File: config.mk
export PLATFORM = asap7
export DESIGN_NAME = i2c_bus_monitor
export DESIGN_NICKNAME = d
export VERILOG_FILES = /design/src/rtl/i2c_mon_pkg.sv /design/src/rtl/i2c_line_filter.sv /design/src/rtl/i2c_bus_monitor.sv
export SDC_FILE = /design/constraint.sdc
export NUM_CORES = 1
export LEC_CHECK = 0
export ABC_AREA = 1
export BUFFER_PORTS_ARGS = -buffer_cell BUFx2_ASAP7_75t_R
export CAP_MARGIN = 30
export CELL_PAD_IN_SITES_DETAIL_PLACEMENT = 1
export CELL_PAD_IN_SITES_GLOBAL_PLACEMENT = 1
export CORE_MARGIN = 2
export CORE_UTILIZATION = 44
export CORNER = BC
export CTS_BUF_LIST = BUFx16f_ASAP7_75t_R
export DETAILED_ROUTE_END_ITERATION = 16
export PLACE_DENSITY = 0.76
export SLEW_MARGIN = 20
export SYNTH_ARGS = -nofsm -noshare
export SYNTH_HDL_FRONTEND = slang
export SYNTH_HIERARCHICAL = 1
export SYNTH_MINIMUM_KEEP_SIZE = 0
export SYNTH_SLANG_ARGS = --single-unit
export TNS_END_PERCENT = 100
File: constraint.sdc
# times in ps, capacitances in fF
create_clock -name wb_clk_i -period 171 [get_ports wb_clk_i]
set_input_delay 25.65 -clock wb_clk_i [delete_from_list [all_inputs] [get_ports wb_clk_i]]
set_output_delay 25.65 -clock wb_clk_i [all_outputs]
set_load 1 [all_outputs]
File: src/rtl/i2c_mon_pkg.sv
// Shared types and default sizing for the I2C pad-side bus monitor.
package i2c_mon_pkg;

   typedef enum logic [1:0] {
      IDLE      = 2'd0,
      BUSY      = 2'd1,
      FREE_WAIT = 2'd2
   } bus_state_e;

   localparam int unsigned SYNC_STAGES_DEF  = 32'd2;
   localparam int unsigned FILT_LEN_DEF     = 32'd4;
   localparam int unsigned BUS_FREE_CYC_DEF = 32'd64;
   // CNT_W must be wide enough to hold max(FILT_LEN, BUS_FREE_CYC).
   localparam int unsigned CNT_W_DEF        = 32'd8;

endpackage

File: src/rtl/i2c_line_filter.sv
// Synchronizer and stability filter for one I2C line. o_line is the filtered
// register; o_line_nxt is the value it will hold after the next clock edge.
module i2c_line_filter
   import i2c_mon_pkg::*;
#(
   parameter int unsigned SYNC_STAGES = SYNC_STAGES_DEF,
   parameter int unsigned FILT_LEN    = FILT_LEN_DEF,
   parameter int unsigned CNT_W       = CNT_W_DEF
)(
   input  logic i_clk,
   input  logic i_rst_n,
   input  logic i_pad,
   output logic o_line,
   output logic o_line_nxt
);

   logic [SYNC_STAGES-1:0] r_sync;
   logic [CNT_W-1:0]       r_cnt;
   logic                   r_line;
   logic                   w_synced;
   logic [CNT_W-1:0]       w_cnt_nxt;
   logic                   w_line_nxt;

   assign w_synced = r_sync[SYNC_STAGES-1];

   // Idle-high synchronizer chain.
   always_ff @(posedge i_clk or negedge i_rst_n) begin
      if (!i_rst_n) begin
         r_sync <= {SYNC_STAGES{1'b1}};
      end else begin
         r_sync <= {r_sync[SYNC_STAGES-2:0], i_pad};
      end
   end

   always_comb begin
      w_line_nxt = r_line;
      w_cnt_nxt  = {CNT_W{1'b0}};
      if (w_synced != r_line) begin
         if (r_cnt == CNT_W'(FILT_LEN - 32'd1)) begin
            w_line_nxt = w_synced;
            w_cnt_nxt  = {CNT_W{1'b0}};
         end else begin
            w_cnt_nxt  = r_cnt + {{(CNT_W-1){1'b0}}, 1'b1};
         end
      end else begin
         w_cnt_nxt = {CNT_W{1'b0}};
      end
   end

   always_ff @(posedge i_clk or negedge i_rst_n) begin
      if (!i_rst_n) begin
         r_cnt  <= {CNT_W{1'b0}};
         r_line <= 1'b1;
      end else begin
         r_cnt  <= w_cnt_nxt;
         r_line <= w_line_nxt;
      end
   end

   assign o_line     = r_line;
   assign o_line_nxt = w_line_nxt;

endmodule

File: src/rtl/i2c_bus_monitor.sv
// I2C pad-side front end: filtered lines, SCL edges, START/STOP events,
// bus busy tracking, clock-stretch and arbitration-loss flags.
module i2c_bus_monitor
   import i2c_mon_pkg::*;
#(
   parameter int unsigned SYNC_STAGES  = SYNC_STAGES_DEF,
   parameter int unsigned FILT_LEN     = FILT_LEN_DEF,
   parameter int unsigned BUS_FREE_CYC = BUS_FREE_CYC_DEF,
   parameter int unsigned CNT_W        = CNT_W_DEF
)(
   input  logic wb_clk_i,
   input  logic wb_rst_ni,
   input  logic scl_pad_i,
   input  logic sda_pad_i,
   input  logic master_active_i,
   input  logic scl_rel_i,
   input  logic sda_rel_i,
   input  logic arb_clr_i,
   output logic scl_o,
   output logic sda_o,
   output logic scl_rise_o,
   output logic scl_fall_o,
   output logic start_o,
   output logic rstart_o,
   output logic stop_o,
   output logic bus_busy_o,
   output logic scl_stretch_o,
   output logic arb_lost_o
);

   bus_state_e       r_state;
   bus_state_e       w_state_nxt;
   logic [CNT_W-1:0] r_free_cnt;
   logic [CNT_W-1:0] w_free_nxt;
   logic [CNT_W-1:0] w_free_inc;
   logic             w_scl, w_scl_nxt, w_sda, w_sda_nxt;
   logic             w_rise_ev, w_fall_ev, w_start_ev, w_stop_ev;
   logic             w_rstart_ev, w_busy_nxt, w_arb_set;
   logic             r_scl_rise, r_scl_fall, r_start, r_rstart, r_stop;
   logic             r_busy, r_stretch, r_arb_lost;

   i2c_line_filter #(
      .SYNC_STAGES (SYNC_STAGES),
      .FILT_LEN    (FILT_LEN),
      .CNT_W       (CNT_W)
   ) u_scl_filt (
      .i_clk      (wb_clk_i),
      .i_rst_n    (wb_rst_ni),
      .i_pad      (scl_pad_i),
      .o_line     (w_scl),
      .o_line_nxt (w_scl_nxt)
   );

   i2c_line_filter #(
      .SYNC_STAGES (SYNC_STAGES),
      .FILT_LEN    (FILT_LEN),
      .CNT_W       (CNT_W)
   ) u_sda_filt (
      .i_clk      (wb_clk_i),
      .i_rst_n    (wb_rst_ni),
      .i_pad      (sda_pad_i),
      .o_line     (w_sda),
      .o_line_nxt (w_sda_nxt)
   );

   // Events are decoded one edge early so the registered pulses line up with
   // the filtered line change (current register acts as the delayed copy).
   assign w_rise_ev  =  w_scl_nxt & ~w_scl;
   assign w_fall_ev  = ~w_scl_nxt &  w_scl;
   assign w_start_ev = ~w_sda_nxt &  w_sda & w_scl_nxt & w_scl;
   assign w_stop_ev  =  w_sda_nxt & ~w_sda & w_scl_nxt & w_scl;
   assign w_free_inc = r_free_cnt + {{(CNT_W-1){1'b0}}, 1'b1};

   always_ff @(posedge wb_clk_i or negedge wb_rst_ni) begin
      if (!wb_rst_ni) begin
         r_state    <= IDLE;
         r_free_cnt <= {CNT_W{1'b0}};
      end else begin
         r_state    <= w_state_nxt;
         r_free_cnt <= w_free_nxt;
      end
   end

   always_comb begin
      w_state_nxt = r_state;
      w_free_nxt  = r_free_cnt;
      case (r_state)
         IDLE: begin
            if (r_start || r_scl_fall) begin
               w_state_nxt = BUSY;
            end else begin
               w_state_nxt = IDLE;
            end
         end
         BUSY: begin
            if (r_stop) begin
               w_state_nxt = FREE_WAIT;
               w_free_nxt  = {CNT_W{1'b0}};
            end else begin
               w_state_nxt = BUSY;
            end
         end
         FREE_WAIT: begin
            if (r_start || r_scl_fall) begin
               w_state_nxt = BUSY;
            end else if (w_scl && w_sda) begin
               w_free_nxt = w_free_inc;
               if (w_free_inc >= CNT_W'(BUS_FREE_CYC - 32'd1)) begin
                  w_state_nxt = IDLE;
               end else begin
                  w_state_nxt = FREE_WAIT;
               end
            end else begin
               w_state_nxt = FREE_WAIT;
            end
         end
         default: begin
            w_state_nxt = IDLE;
            w_free_nxt  = {CNT_W{1'b0}};
         end
      endcase
   end

   always_comb begin
      w_busy_nxt  = (w_state_nxt != IDLE);
      w_rstart_ev = w_start_ev & (w_state_nxt == BUSY);
   end

   // A START/STOP only counts against the master if its SDA release disagrees with the bus.
   assign w_arb_set = (r_scl_rise & master_active_i & sda_rel_i & ~w_sda)
                    | ((r_start | r_stop) & master_active_i & (r_state == BUSY) & (sda_rel_i ^ w_sda));

   always_ff @(posedge wb_clk_i or negedge wb_rst_ni) begin
      if (!wb_rst_ni) begin
         r_scl_rise <= 1'b0;
         r_scl_fall <= 1'b0;
         r_start    <= 1'b0;
         r_rstart   <= 1'b0;
         r_stop     <= 1'b0;
         r_busy     <= 1'b0;
         r_stretch  <= 1'b0;
         r_arb_lost <= 1'b0;
      end else begin
         r_scl_rise <= w_rise_ev;
         r_scl_fall <= w_fall_ev;
         r_start    <= w_start_ev;
         r_rstart   <= w_rstart_ev;
         r_stop     <= w_stop_ev;
         r_busy     <= w_busy_nxt;
         r_stretch  <= scl_rel_i & master_active_i & ~w_scl;
         if (w_arb_set) begin
            r_arb_lost <= 1'b1;
         end else if (arb_clr_i) begin
            r_arb_lost <= 1'b0;
         end else begin
            r_arb_lost <= r_arb_lost;
         end
      end
   end

   assign scl_o         = w_scl;
   assign sda_o         = w_sda;
   assign scl_rise_o    = r_scl_rise;
   assign scl_fall_o    = r_scl_fall;
   assign start_o       = r_start;
   assign rstart_o      = r_rstart;
   assign stop_o        = r_stop;
   assign bus_busy_o    = r_busy;
   assign scl_stretch_o = r_stretch;
   assign arb_lost_o    = r_arb_lost;

endmodule

==> impl_results.md, run 1 <==
* Mean instance size in the synthesized netlist at 0.148 sq um
* Number of distinct library cells after synthesis at 28
* First-pass GRT wire length at 893 um
* Number of sinks driven by the clock tree at 40
* Core Box Area at 67.8 sq um
* Outcome: complete, no violations
* TritonCTS clock tree: done
* Final hold violation count at 0
* Largest family of logic cells by synthesized area: simple AND/OR/NAND/NOR gates
* XOR/XNOR Fraction of Synth Area at 3.07%
* Leakage power at 21.5 nW
* Total gr overflow at 0
* Detail-routed net length per standard cell at 1.46 um
* Worst-skew pair later-pin latency at 32 ps
* Logic gate share of total power at 40.7%
* Via count of the first global-routing pass at 1965
* Sw frac at 37.4%
* Final design utilization at 60.4%
* Largest stage delay on the critical path at 48 ps
* Setup crit end kind: flop
* Worst Setup Start Kind: flop
* Layout cell share with drive strength beyond 1 at 36.4%
* Clock Path Buffers at 2
* Arithmetic-cell share of the synthesized area counting full adders, half adders and majority gates at 0%
* Crit share post-route at 97.5%
* Min-delay src: scl_rel_i
* Buffers on Ports at 17
* Hold path endpoint: scl_stretch_o$_DFF_PN0_
* Number of max-cap violations at 0
* Switching pwr at 0.000527 W
* H-tree Lvls at 2
* Type of the setup path with the least slack: flop to flop
* R2R depth at 7
* Die Footprint at 155 sq um
* Setup WS pre-CTS at 1.84 ps
* Simple-gate area share of the yosys netlist at 25.6%
* Post-detailed-route via-to-cell ratio at 5.39
* Reg2Reg Setup Slack at 4 ps
* Initial standard-cell utilization of the core at 46.2%
* Hold Path Stages at 2
* Worst Max-Slew Pin Slew at 85.9 ps
* Router iterations before antenna repair at 3
* Post-route DRC at 0
* Fin cells at 368
* Required time reported for the critical path endpoint at 187 ps
* Die span in y at 12.4 um
* Die width at 12.4 um
* List of cells traversed by the critical path: NOR2x2 > INVx3 > NOR2x2 > AND2x2 > AOI21x1 > AND3x1 > AND2x2
* Sequential share of power at 29.1%
* Synthesized netlist cell count at 211
* Path category of the worst min-delay check: input pin to flop
* Antenna violation net count after detailed routing at 0
* Max Fanout on Critical Path at 5
* Worst max-slew margin expressed relative to the limit at 73.1%
* Net count reported at finish at 315
* Top library cells by usage in the layout, fill and taps aside: 40 x DFFASRHQNx1_ASAP7_75t_R, 40 x TIEHIx1_ASAP7_75t_R, 34 x BUFx3_ASAP7_75t_R, 33 x INVx1_ASAP7_75t_R
* Final Max Slew Viols at 0
* Fraction of the mapped netlist area in compound gates at 16.1%
* Final critical-path setup slack at 4.24 ps
* Post-synthesis register bit count at 40
* Sequential-to-total area share from yosys stat at 48.4%
* Internal Power at 0.000881 W
* Pwr dens at 34400 nW/um^2
* Register clock-pin slew on the reported worst setup and hold paths at 9 ps
* Worst reg2reg path endpoint: rstart_o$_DFF_PN0_
* Top-level port count at 18
* Slowest cell on the critical path: DFFASRHQNx1_ASAP7_75t_R
* Fmax at 6000 MHz
* Synth warn at 34
* CTS Root Cell: BUFx16f_ASAP7_75t_R
* Final setup violation count at 0
* Post-detail-place hpwl at 435 um
* Number of buffers inserted during clock tree synthesis at 5
* Final Critical Period at 167 ps
* Antenna cells at 0
* Reg-to-reg critical path startpoint: u_scl_filt/r_cnt[0]$_DFF_PN0_
* Synthesized area at 31.3 sq um
* Worst path arrival time at 183 ps
* Count of routing violations after the opening detailed-route iteration at 34
* Number of vias after detailed routing at 1984
* Core Rows at 30
* Layout overhead on the synthesized area at 30.6%
* FILL cells at 491
* Placer Congestion at 0.540
* Number of placed cells counting well taps at 351
* Pin count of the biggest net entering global routing at 25
* Max Clock Skew at 2.97 ps
* Aggregate routed wire length at 538 um
* Worst-case vdd ir drop at 0.00966 V
* Global-route usage over all layers at 4.52%
* Clk pwr share at 30.2%
[logic make-up after synthesis]
kind of cell / Yosys count
flops: 40
compound gates: 41
other cells: 3
xor+xnor: 6
buf+inv: 42
simple gates: 79
[sequential cells by signal, summed over array words and instances (netlist names)]
name and count:
u_scl_filt/o_line 1, bus_busy_o 1, scl_fall_o 1, u_sda_filt/r_cnt 8, rstart_o 1, u_sda_filt/o_line 1, u_scl_filt/r_cnt 8, u_sda_filt/r_sync 2
scl_stretch_o 1, scl_rise_o 1, stop_o 1, arb_lost_o 1, r_free_cnt 8, start_o 1, r_state 2, u_scl_filt/r_sync 2
[cell usage after synthesis]
cell	count	area share (%)
TIEHIx1_ASAP7_75t_R	3	0.42
AOI211x1_ASAP7_75t_R	3	1.7
OA21x2_ASAP7_75t_R	3	0.98
INVx2_ASAP7_75t_R	2	0.37
NAND2x2_ASAP7_75t_R	8	3.7
AOI21x1_ASAP7_75t_R	12	4.5
NOR3x1_ASAP7_75t_R	1	0.51
OR2x2_ASAP7_75t_R	3	0.84
NOR2x1_ASAP7_75t_R	18	5.0
XOR2x2_ASAP7_75t_R	5	2.6
XNOR2x2_ASAP7_75t_R	1	0.51
AND4x1_ASAP7_75t_R	1	0.33
NOR2x2_ASAP7_75t_R	7	3.3
AND2x2_ASAP7_75t_R	10	2.8
INVx3_ASAP7_75t_R	1	0.23
AND3x1_ASAP7_75t_R	7	2.0
OR4x1_ASAP7_75t_R	1	0.33
INVx1_ASAP7_75t_R	36	5.0
BUFx2_ASAP7_75t_R	1	0.23
AND5x1_ASAP7_75t_R	1	0.37
OA211x2_ASAP7_75t_R	2	0.74
OAI22x1_ASAP7_75t_R	6	2.8
OAI21x1_ASAP7_75t_R	13	4.8
NAND2x1_ASAP7_75t_R	20	5.6
AO21x1_ASAP7_75t_R	2	0.56
DFFASRHQNx1_ASAP7_75t_R	40	48
AND2x4_ASAP7_75t_R	2	0.93
INVx4_ASAP7_75t_R	2	0.56
[power by group through the flow]
stage | clock [W] | combinational [W] | sequential [W]
3_5_place_dp | 0 | 0.000544 | 0.000417
4_1_cts | 0.000429 | 0.000555 | 0.000412
3_3_place_gp | 0 | 0.000540 | 0.000415
6_report | 0.000424 | 0.000573 | 0.000410
2_1_floorplan | 0 | 0.000392 | 0.000419
5_1_grt | 0.000440 | 0.000603 | 0.000414
[critical path: cells and delay by family, from the launching register on]
kind                   cells  cell delay, ps
AOI/OAI and AO/OA          1              15
buffers and inverters      1               9
DFF                        1              48
and+or+nand+nor            5              78
[worst max path at each step]
stage	start	end	slack, ps	depth (start not counted)
after global placement	u_scl_filt/r_cnt[0]$_DFF_PN0_	rstart_o$_DFF_PN0_	5	7
after detailed placement	u_scl_filt/r_cnt[0]$_DFF_PN0_	rstart_o$_DFF_PN0_	2	7
after CTS	u_scl_filt/r_cnt[1]$_DFF_PN0_	rstart_o$_DFF_PN0_	0.3	7
after floorplan	u_sda_filt/r_cnt[0]$_DFF_PN0_	rstart_o$_DFF_PN0_	-2	8
after global routing	u_scl_filt/r_cnt[0]$_DFF_PN0_	rstart_o$_DFF_PN0_	-0.1	7
final	u_scl_filt/r_cnt[0]$_DFF_PN0_	rstart_o$_DFF_PN0_	4	7
[metrics by stage]
stage	cell area, sq um	hold slack (ps)	power [W]	setup TNS [ps]
after global placement	38.3	26.8	0.000955	0
after CTS	40.3	4.24	0.00140	0
final	40.9	4.49	0.00141	0
after global routing	40.9	3.21	0.00146	-0.110
after detailed placement	38.3	27.0	0.000962	0
after floorplan	33.0	-0.142	0.000810	-2.14
[cell type report]
cell class	count	area, sq um	share of cell area, %
multi-input cells	126	14.1	34.4
well taps	60	1.75	4.28
tie cells	40	1.75	4.28
clock inverters	3	0.219	0.534
clock buffers	5	1.60	3.92
repair buffers	53	4.36	10.7
inverters	41	1.98	4.85
flip-flops and latches	40	15.2	37.1
[layer usage]
metal	GRT usage, %	vias to the layer above	wire length (um)
M1	-	806	-
M2	10.1	1110	221
M3	8.85	60	267
M4	1.73	8	40
M5	1.42	0	9
M6	0	0	0
M7	0	-	0
[what timing repair did]
item / CTS / global route
hold buffers: 2 / 0
pin swaps: 0 / 4
endpoints found under the setup margin: 1 / 4
resized for setup: 0 / 3
hold endpoints to repair: 2 / 0
setup buffers: 1 / 6
No activity file was read; power rests on OpenSTA's default activity.
==> run 2: changes to the inputs <==
- SYNTH_HIERARCHICAL: 1 -> unset
- SYNTH_MINIMUM_KEEP_SIZE: 0 -> unset
==> run 2 against run 1 <==
The flow now finishes with violations (negative setup slack). Sequential share of layout area up 1.4 points. Via count shrank 1.7%. First-iteration DRC count down 32%. Utilization down 1.0 points. Worst setup slack lost 5.0 ps. Sequential power rose by 5.6%. Clock power is 2% lower. Final cell count is 2.7% lower. Design area down 3.6%. Clock skew is 0.94 ps lower. Die area decreased by 2.5%.
==> impl_results.md, run 2 <==
* Most area-hungry cell type in the Yosys netlist: DFFASRHQNx1_ASAP7_75t_R
* Pwr dens at 37700 nW/um^2
* Placer Congestion at 0.537
* Layout cell share with drive strength beyond 1 at 31.9%
* Net count reported at finish at 305
* Worst max-slew margin expressed relative to the limit at 71.9%
* CTS Root Cell: BUFx16f_ASAP7_75t_R
* Post-detailed-route via-to-cell ratio at 5.45
* Global-route usage over all layers at 4.51%
* Core Rows at 30
* Top-level port count at 18
* Synthesized area at 30.2 sq um
* Die span in y at 12.3 um
* Router iterations before antenna repair at 2
* Buffers on Ports at 17
* Most frequent cells after synthesis: 40 x DFFASRHQNx1_ASAP7_75t_R, 38 x INVx1_ASAP7_75t_R, 24 x NAND2x1_ASAP7_75t_R, 18 x NOR2x1_ASAP7_75t_R, 14 x AND3x1_ASAP7_75t_R
* Layout overhead on the synthesized area at 30.8%
* First-pass GRT wire length at 881 um
* Number of distinct library cells after synthesis at 31
* Via count of the first global-routing pass at 1901
* Total gr overflow at 0
* Worst-skew pair later-pin latency at 32 ps
* Largest registers: r_free_cnt (8), u_scl_filt.r_cnt (8), u_sda_filt.r_cnt (8)
* Path category of the worst min-delay check: input pin to flop
* TritonCTS clock tree: done
* Final Critical Period at 172 ps
* Final hold violation count at 0
* Synth warn at 1
* Number of max-cap violations at 0
* Register clock-pin slew on the reported worst setup and hold paths at 9 ps
* Setup WS pre-CTS at -0.847 ps
* Most used cell, CP: NOR2x1_ASAP7_75t_R
* Antenna violation net count after detailed routing at 0
* Die width at 12.3 um
* Slowest cell on the critical path: DFFASRHQNx1_ASAP7_75t_R
* List of cells traversed by the critical path: NOR2x2 > AND3x4 > NAND2x2 > NOR2x1 > NAND2x1 > XNOR2x2 > NOR2x1
* Crit share post-route at 100%
* Top library cells by usage in the layout, fill and taps aside: 40 x DFFASRHQNx1_ASAP7_75t_R, 40 x TIEHIx1_ASAP7_75t_R, 39 x INVx1_ASAP7_75t_R, 27 x BUFx3_ASAP7_75t_R, 22 x NAND2x1_ASAP7_75t_R
* Number of buffers inserted during clock tree synthesis at 5
* Number of sinks driven by the clock tree at 40
* Number of vias after detailed routing at 1951
* Placed Area at 36.7 sq um
* Detail-routed net length per standard cell at 1.49 um
* Number of buffer and inverter instances along the worst setup path at 0
* Final Max Slew Viols at 0
* Core Box Area at 66.5 sq um
* Worst Max-Slew Pin Slew at 90.0 ps
* Most repeated cell in the gate-level netlist after synthesis: DFFASRHQNx1_ASAP7_75t_R
* Fmax at 5820 MHz
* Worst-case vdd ir drop at 0.0110 V
* Mean instance size in the synthesized netlist at 0.147 sq um
* Delay-heaviest family, CP: simple AND/OR/NAND/NOR gates
* Max Clock Skew at 2.03 ps
* Required time reported for the critical path endpoint at 190 ps
* Violated checks: negative setup slack
* Setup crit end kind: flop
* Final setup violation count at 1
* RSZ-0062 raised after global routing: yes
* Leakage power at 20.1 nW
* Top cell type's share of synthesized area at 50.3%
* Worst path arrival time at 190 ps
* Post-detail-place hpwl at 422 um
* Max Fanout on Critical Path at 3
* FILL cells at 495
* Synth async-reset ratio at 100%
* Most used DFF post-synth: DFFASRHQNx1_ASAP7_75t_R
* Type of the setup path with the least slack: flop to flop
* Synthesized netlist cell count at 205
* Antenna cells at 0
* Aggregate routed wire length at 534 um
* Count of routing violations after the opening detailed-route iteration at 23
* Top area cells in the synthesized netlist: DFFASRHQNx1_ASAP7_75t_R 50%, NAND2x1_ASAP7_75t_R 7.0%, INVx1_ASAP7_75t_R 5.5%
* Die Footprint at 151 sq um
* Initial standard-cell utilization of the core at 45.4%
* Post-route DRC at 0
* Largest stage delay on the critical path at 49 ps
* Area of all placed cells without fillers at 39.5 sq um
* Post-synthesis register bit count at 40
* Worst Setup Start Kind: flop
* Sequential-to-total area share from yosys stat at 50.3%
* Final critical-path setup slack at -0.760 ps
* H-tree Lvls at 2
* Clock Path Buffers at 2
* Outcome: finished, violations left
* Final design utilization at 59.3%
* Pin count of the biggest net entering global routing at 25
run 2: changes by cell type after synthesis, sizes merged, moves of 4 or more:
cell,previous run,this run
AND3,7,14
INV,41,45
AND2,12,6
AOI21,12,5
OAI21,13,5
AO21,2,7
run 2: logic make-up after synthesis:
group | Yosys count | share of synthesized area, %
flops | 40 | 50.3
buf+inv | 47 | 8.22
compound gates | 30 | 11.2
other cells | 1 | 0.145
simple gates | 82 | 27.5
xor+xnor | 5 | 2.66
run 2: stage by stage:
step                      setup TNS (ps)  total power [W]  hold WS, ps  instances
final                             -0.760          0.00149         4.16        358
after global routing               -18.5          0.00154         3.00        358
after CTS                              0          0.00146         3.57        352
after detailed placement          -0.847          0.00104         26.8        341
after global placement                 0          0.00103         26.7        341
after floorplan                    -8.81         0.000868       -0.142        244
run 2: final cells by class:
cell class	instances	area, sq um	area share [%]
clock inverter	3	0.175	0.443
inverter	45	2.26	5.73
sequential	40	15.2	38.4
tap	60	1.75	4.43
tie	40	1.75	4.43
clock buffer	5	1.60	4.07
multi-input combinational	117	12.7	32.2
timing repair buffer	48	4.04	10.2
run 2: worst register-to-register path: stages (launching register included):
cell and delay [ps]:
DFFASRHQNx1_ASAP7_75t_R 49, NOR2x2_ASAP7_75t_R 15, AND3x4_ASAP7_75t_R 21, NAND2x2_ASAP7_75t_R 11
NOR2x1_ASAP7_75t_R 12, NAND2x1_ASAP7_75t_R 16, XNOR2x2_ASAP7_75t_R 27, NOR2x1_ASAP7_75t_R 7
run 2: repair_timing:
item,CTS,global route
cloned,0,0
endpoints found under the setup margin,1,4
endpoints found under the hold margin,2,0
hold buffers,2,0
setup buffers,1,6
gates resized for setup,0,3
pin swaps,0,5
run 2: final timing paths:
check,from,endpoint,slack (ps),cells after the start
hold / removal,scl_rel_i,scl_stretch_o$_DFF_PN0_,4,2
min in group asynchronous,wb_rst_ni,r_free_cnt[7]$_DFFE_PN0P_,4,1
max in group asynchronous,wb_rst_ni,u_sda_filt.r_cnt[0]$_DFF_PN0_,106,2
setup / recovery,u_scl_filt.r_cnt[1]$_DFF_PN0_,u_scl_filt.r_cnt[7]$_DFF_PN0_,-0.8,7
setup reg to reg,u_scl_filt.r_cnt[1]$_DFF_PN0_,u_scl_filt.r_cnt[7]$_DFF_PN0_,-0.8,7
hold reg to reg,u_scl_filt.r_sync[0]$_DFF_PN1_,u_scl_filt.r_sync[1]$_DFF_PN1_,32,1
run 2: per-layer routing:
layer	routed length [um]	global-route usage, %	vias to the layer above
M7	0	0	-
M6	0	0	0
M5	20	1.60	0
M4	23	1.43	16
M3	291	10.0	48
M2	199	8.76	1109
M1	-	-	778
run 2: power by group:
| group | total [W] | switching (W) | internal, W |
|---|---|---|---|
| registers | 0.000433 | 0.0000715 | 0.000362 |
| clock network | 0.000417 | 0.000145 | 0.000272 |
| logic | 0.000636 | 0.000344 | 0.000292 |
| total | 0.00149 | 0.000561 | 0.000925 |
==> run 3: changes to the inputs <==
- CORE_UTILIZATION: 44 -> 45
- CTS_CLUSTER_SIZE: unset -> 16
- PLACE_DENSITY: 0.76 -> 0.75
- clock period: 171 -> 190 ps (I/O delays scaled with it)
==> run 3 against run 2 <==
The flow now finishes without violations. Clock power decreased by 9.1%. Critical path depth unchanged. Wire length decreased by 4.3%. Largest cell class unchanged.
==> impl_results.md, run 3 (same netlist as run 2, synthesis figures left out) <==
* Worst Max-Slew Pin Slew at 108 ps
* Hold Path Stages at 2
* Routed length on M4 at 25 um
* Fin cells at 335
* Pwr dens at 34000 nW/um^2
* Setup crit end kind: flop
* Worst reg2reg path endpoint: u_scl_filt.r_cnt[7]$_DFF_PN0_
* Path category of the worst min-delay check: input pin to flop
* Via count of the first global-routing pass at 1880
* Placer Congestion at 0.546
* Die width at 12.2 um
* Area of combinational cells with multiple inputs at 12.5 sq um
* Final hold violation count at 0
* Total gr overflow at 0
* Final Critical Period at 179 ps
* Post-cts gate resize count at 0
* Outcome: complete, no violations
* First-pass GRT wire length at 870 um
* Antenna violation net count after detailed routing at 0
* Worst max-slew margin expressed relative to the limit at 66.2%
* Initial standard-cell utilization of the core at 47.6%
* Top layer reached by signal wires: M5
* Number of vias after detailed routing at 1898
* Detail-routed net length per standard cell at 1.53 um
* Final setup violation count at 0
* Core Box Area at 63.4 sq um
* Post-detail-place hpwl at 398 um
* Wire length on M2 at 200 um
* Placed Area at 35.3 sq um
* Number of sinks driven by the clock tree at 40
* Endpoint of the most critical setup path: u_scl_filt.r_cnt[7]$_DFF_PN0_
* H-tree Lvls at 2
* Layout overhead on the synthesized area at 23.4%
* Max Fanout on Critical Path at 4
* TritonCTS clock tree: done
* Largest registers: r_free_cnt (8), u_scl_filt.r_cnt (8), u_sda_filt.r_cnt (8)
* Footprint of the flip-flops and latches at 15.2 sq um
* Worst-case vdd ir drop at 0.00821 V
* Final Max Slew Viols at 0
* Top-level port count at 18
* Setup Fix Bufs, Post-CTS at 0
* Number of placed cells counting well taps at 325
* Worst setup path startpoint: u_scl_filt.r_cnt[0]$_DFF_PN0_
* Layout cell share with drive strength beyond 1 at 26.0%
* Reg-to-reg critical path startpoint: u_scl_filt.r_cnt[0]$_DFF_PN0_
* Post-detailed-route via-to-cell ratio at 5.67
* Type of the setup path with the least slack: flop to flop
* Required time reported for the critical path endpoint at 209 ps
* Aggregate routed wire length at 511 um
* Count of routing violations after the opening detailed-route iteration at 92
* Post-route DRC at 0
* Net count reported at finish at 284
* Reg2Reg Setup Slack at 11 ps
* Router iterations before antenna repair at 2
* Area of all placed cells without fillers at 37.2 sq um
* Top library cells by usage in the layout, fill and taps aside: 40 x DFFASRHQNx1_ASAP7_75t_R, 40 x TIEHIx1_ASAP7_75t_R, 38 x INVx1_ASAP7_75t_R, 24 x NAND2x1_ASAP7_75t_R, 19 x BUFx2_ASAP7_75t_R
* Antenna cells at 0
* Leakage power at 17.4 nW
* Number of buffers inserted during clock tree synthesis at 5
* RSZ-0062 raised after global routing: no
* Global-route usage over all layers at 4.45%
* M3 wire len at 268 um
* R2R depth at 7
* Crit share post-route at 94.2%
* Buffers on Ports at 17
* Core Rows at 29
* Worst Setup Start Kind: flop
* CTS Root Cell: BUFx16f_ASAP7_75t_R
* FILL cells at 481
* Worst-skew pair later-pin latency at 32 ps
* Fmax at 5590 MHz
* Setup total negative slack at 0 ps
* Clock Path Buffers at 2
* Pin count of the biggest net entering global routing at 32
* Register clock-pin slew on the reported worst setup and hold paths at 9 ps
* Die span in y at 12.2 um
* Number of max-cap violations at 0
* Die Footprint at 149 sq um
* Max Clock Skew at 2.31 ps
* Worst path arrival time at 198 ps
==> run 3: report_power, final <==
part           total [W]  internal (W)  switching [W]
Clock           0.000379      0.000245       0.000134
Sequential      0.000405      0.000326      0.0000790
Combinational   0.000482      0.000206       0.000276
Total            0.00127      0.000777       0.000489
==> run 3: worst max-delay path: stages (launching register included) <==
cell                     delay, ps
DFFASRHQNx1_ASAP7_75t_R         51
NOR2x2_ASAP7_75t_R              17
AND3x1_ASAP7_75t_R              19
NAND2x1_ASAP7_75t_R             16
NOR2x1_ASAP7_75t_R              14
NAND2x1_ASAP7_75t_R             14
XNOR2x2_ASAP7_75t_R             27
NOR2x1_ASAP7_75t_R               7
==> run 3: worst min path at each step <==
stage                    from                             end
floorplan           wb_rst_ni     u_scl_filt.o_line$_DFF_PN1_
global placement    sda_pad_i  u_sda_filt.r_sync[0]$_DFF_PN1_
detailed placement  sda_pad_i  u_sda_filt.r_sync[0]$_DFF_PN1_
CTS                 scl_pad_i  u_scl_filt.r_sync[0]$_DFF_PN1_
global route        scl_rel_i         scl_stretch_o$_DFF_PN0_
finish              scl_rel_i         scl_stretch_o$_DFF_PN0_
==> run 3: repair_timing <==
action,4_1_cts,5_1_grt
endpoints found under the setup margin,0,0
endpoints found under the hold margin,2,0
hold buffers,2,0
==> run 3: final cells by class <==
cell class              count  share of cell area [%]
tie cells                  40                    4.70
clock inverters             3                   0.509
repair buffers             27                    5.60
inverters                  45                    6.07
well taps                  58                    4.54
multi-input cells         117                    33.5
flip-flops and latches     40                    40.7
clock buffers               5                    4.31
==> run 3: layer usage <==
layer  vias to the layer above  track usage (%)
M1                         736                -
M2                        1095             9.19
M3                          51             9.19
M4                          16             1.70
M5                           0             1.53
M6                           0                0
M7                           -                0
==> run 3: per-stage QoR <==
step / total power [W] / setup slack, ps / hold WS (ps) / utilization (%)
floorplan: 0.000782 / 12.6 / 2.71 / -
detailed placement: 0.000894 / 12.3 / 29.7 / 55.6
finish: 0.00127 / 11.0 / 7.52 / 58.7
global route: 0.00131 / 4.30 / 6.04 / 58.7
CTS: 0.00128 / 11.1 / 6.80 / 58.7
global placement: 0.000889 / 16.1 / 29.6 / 55.6
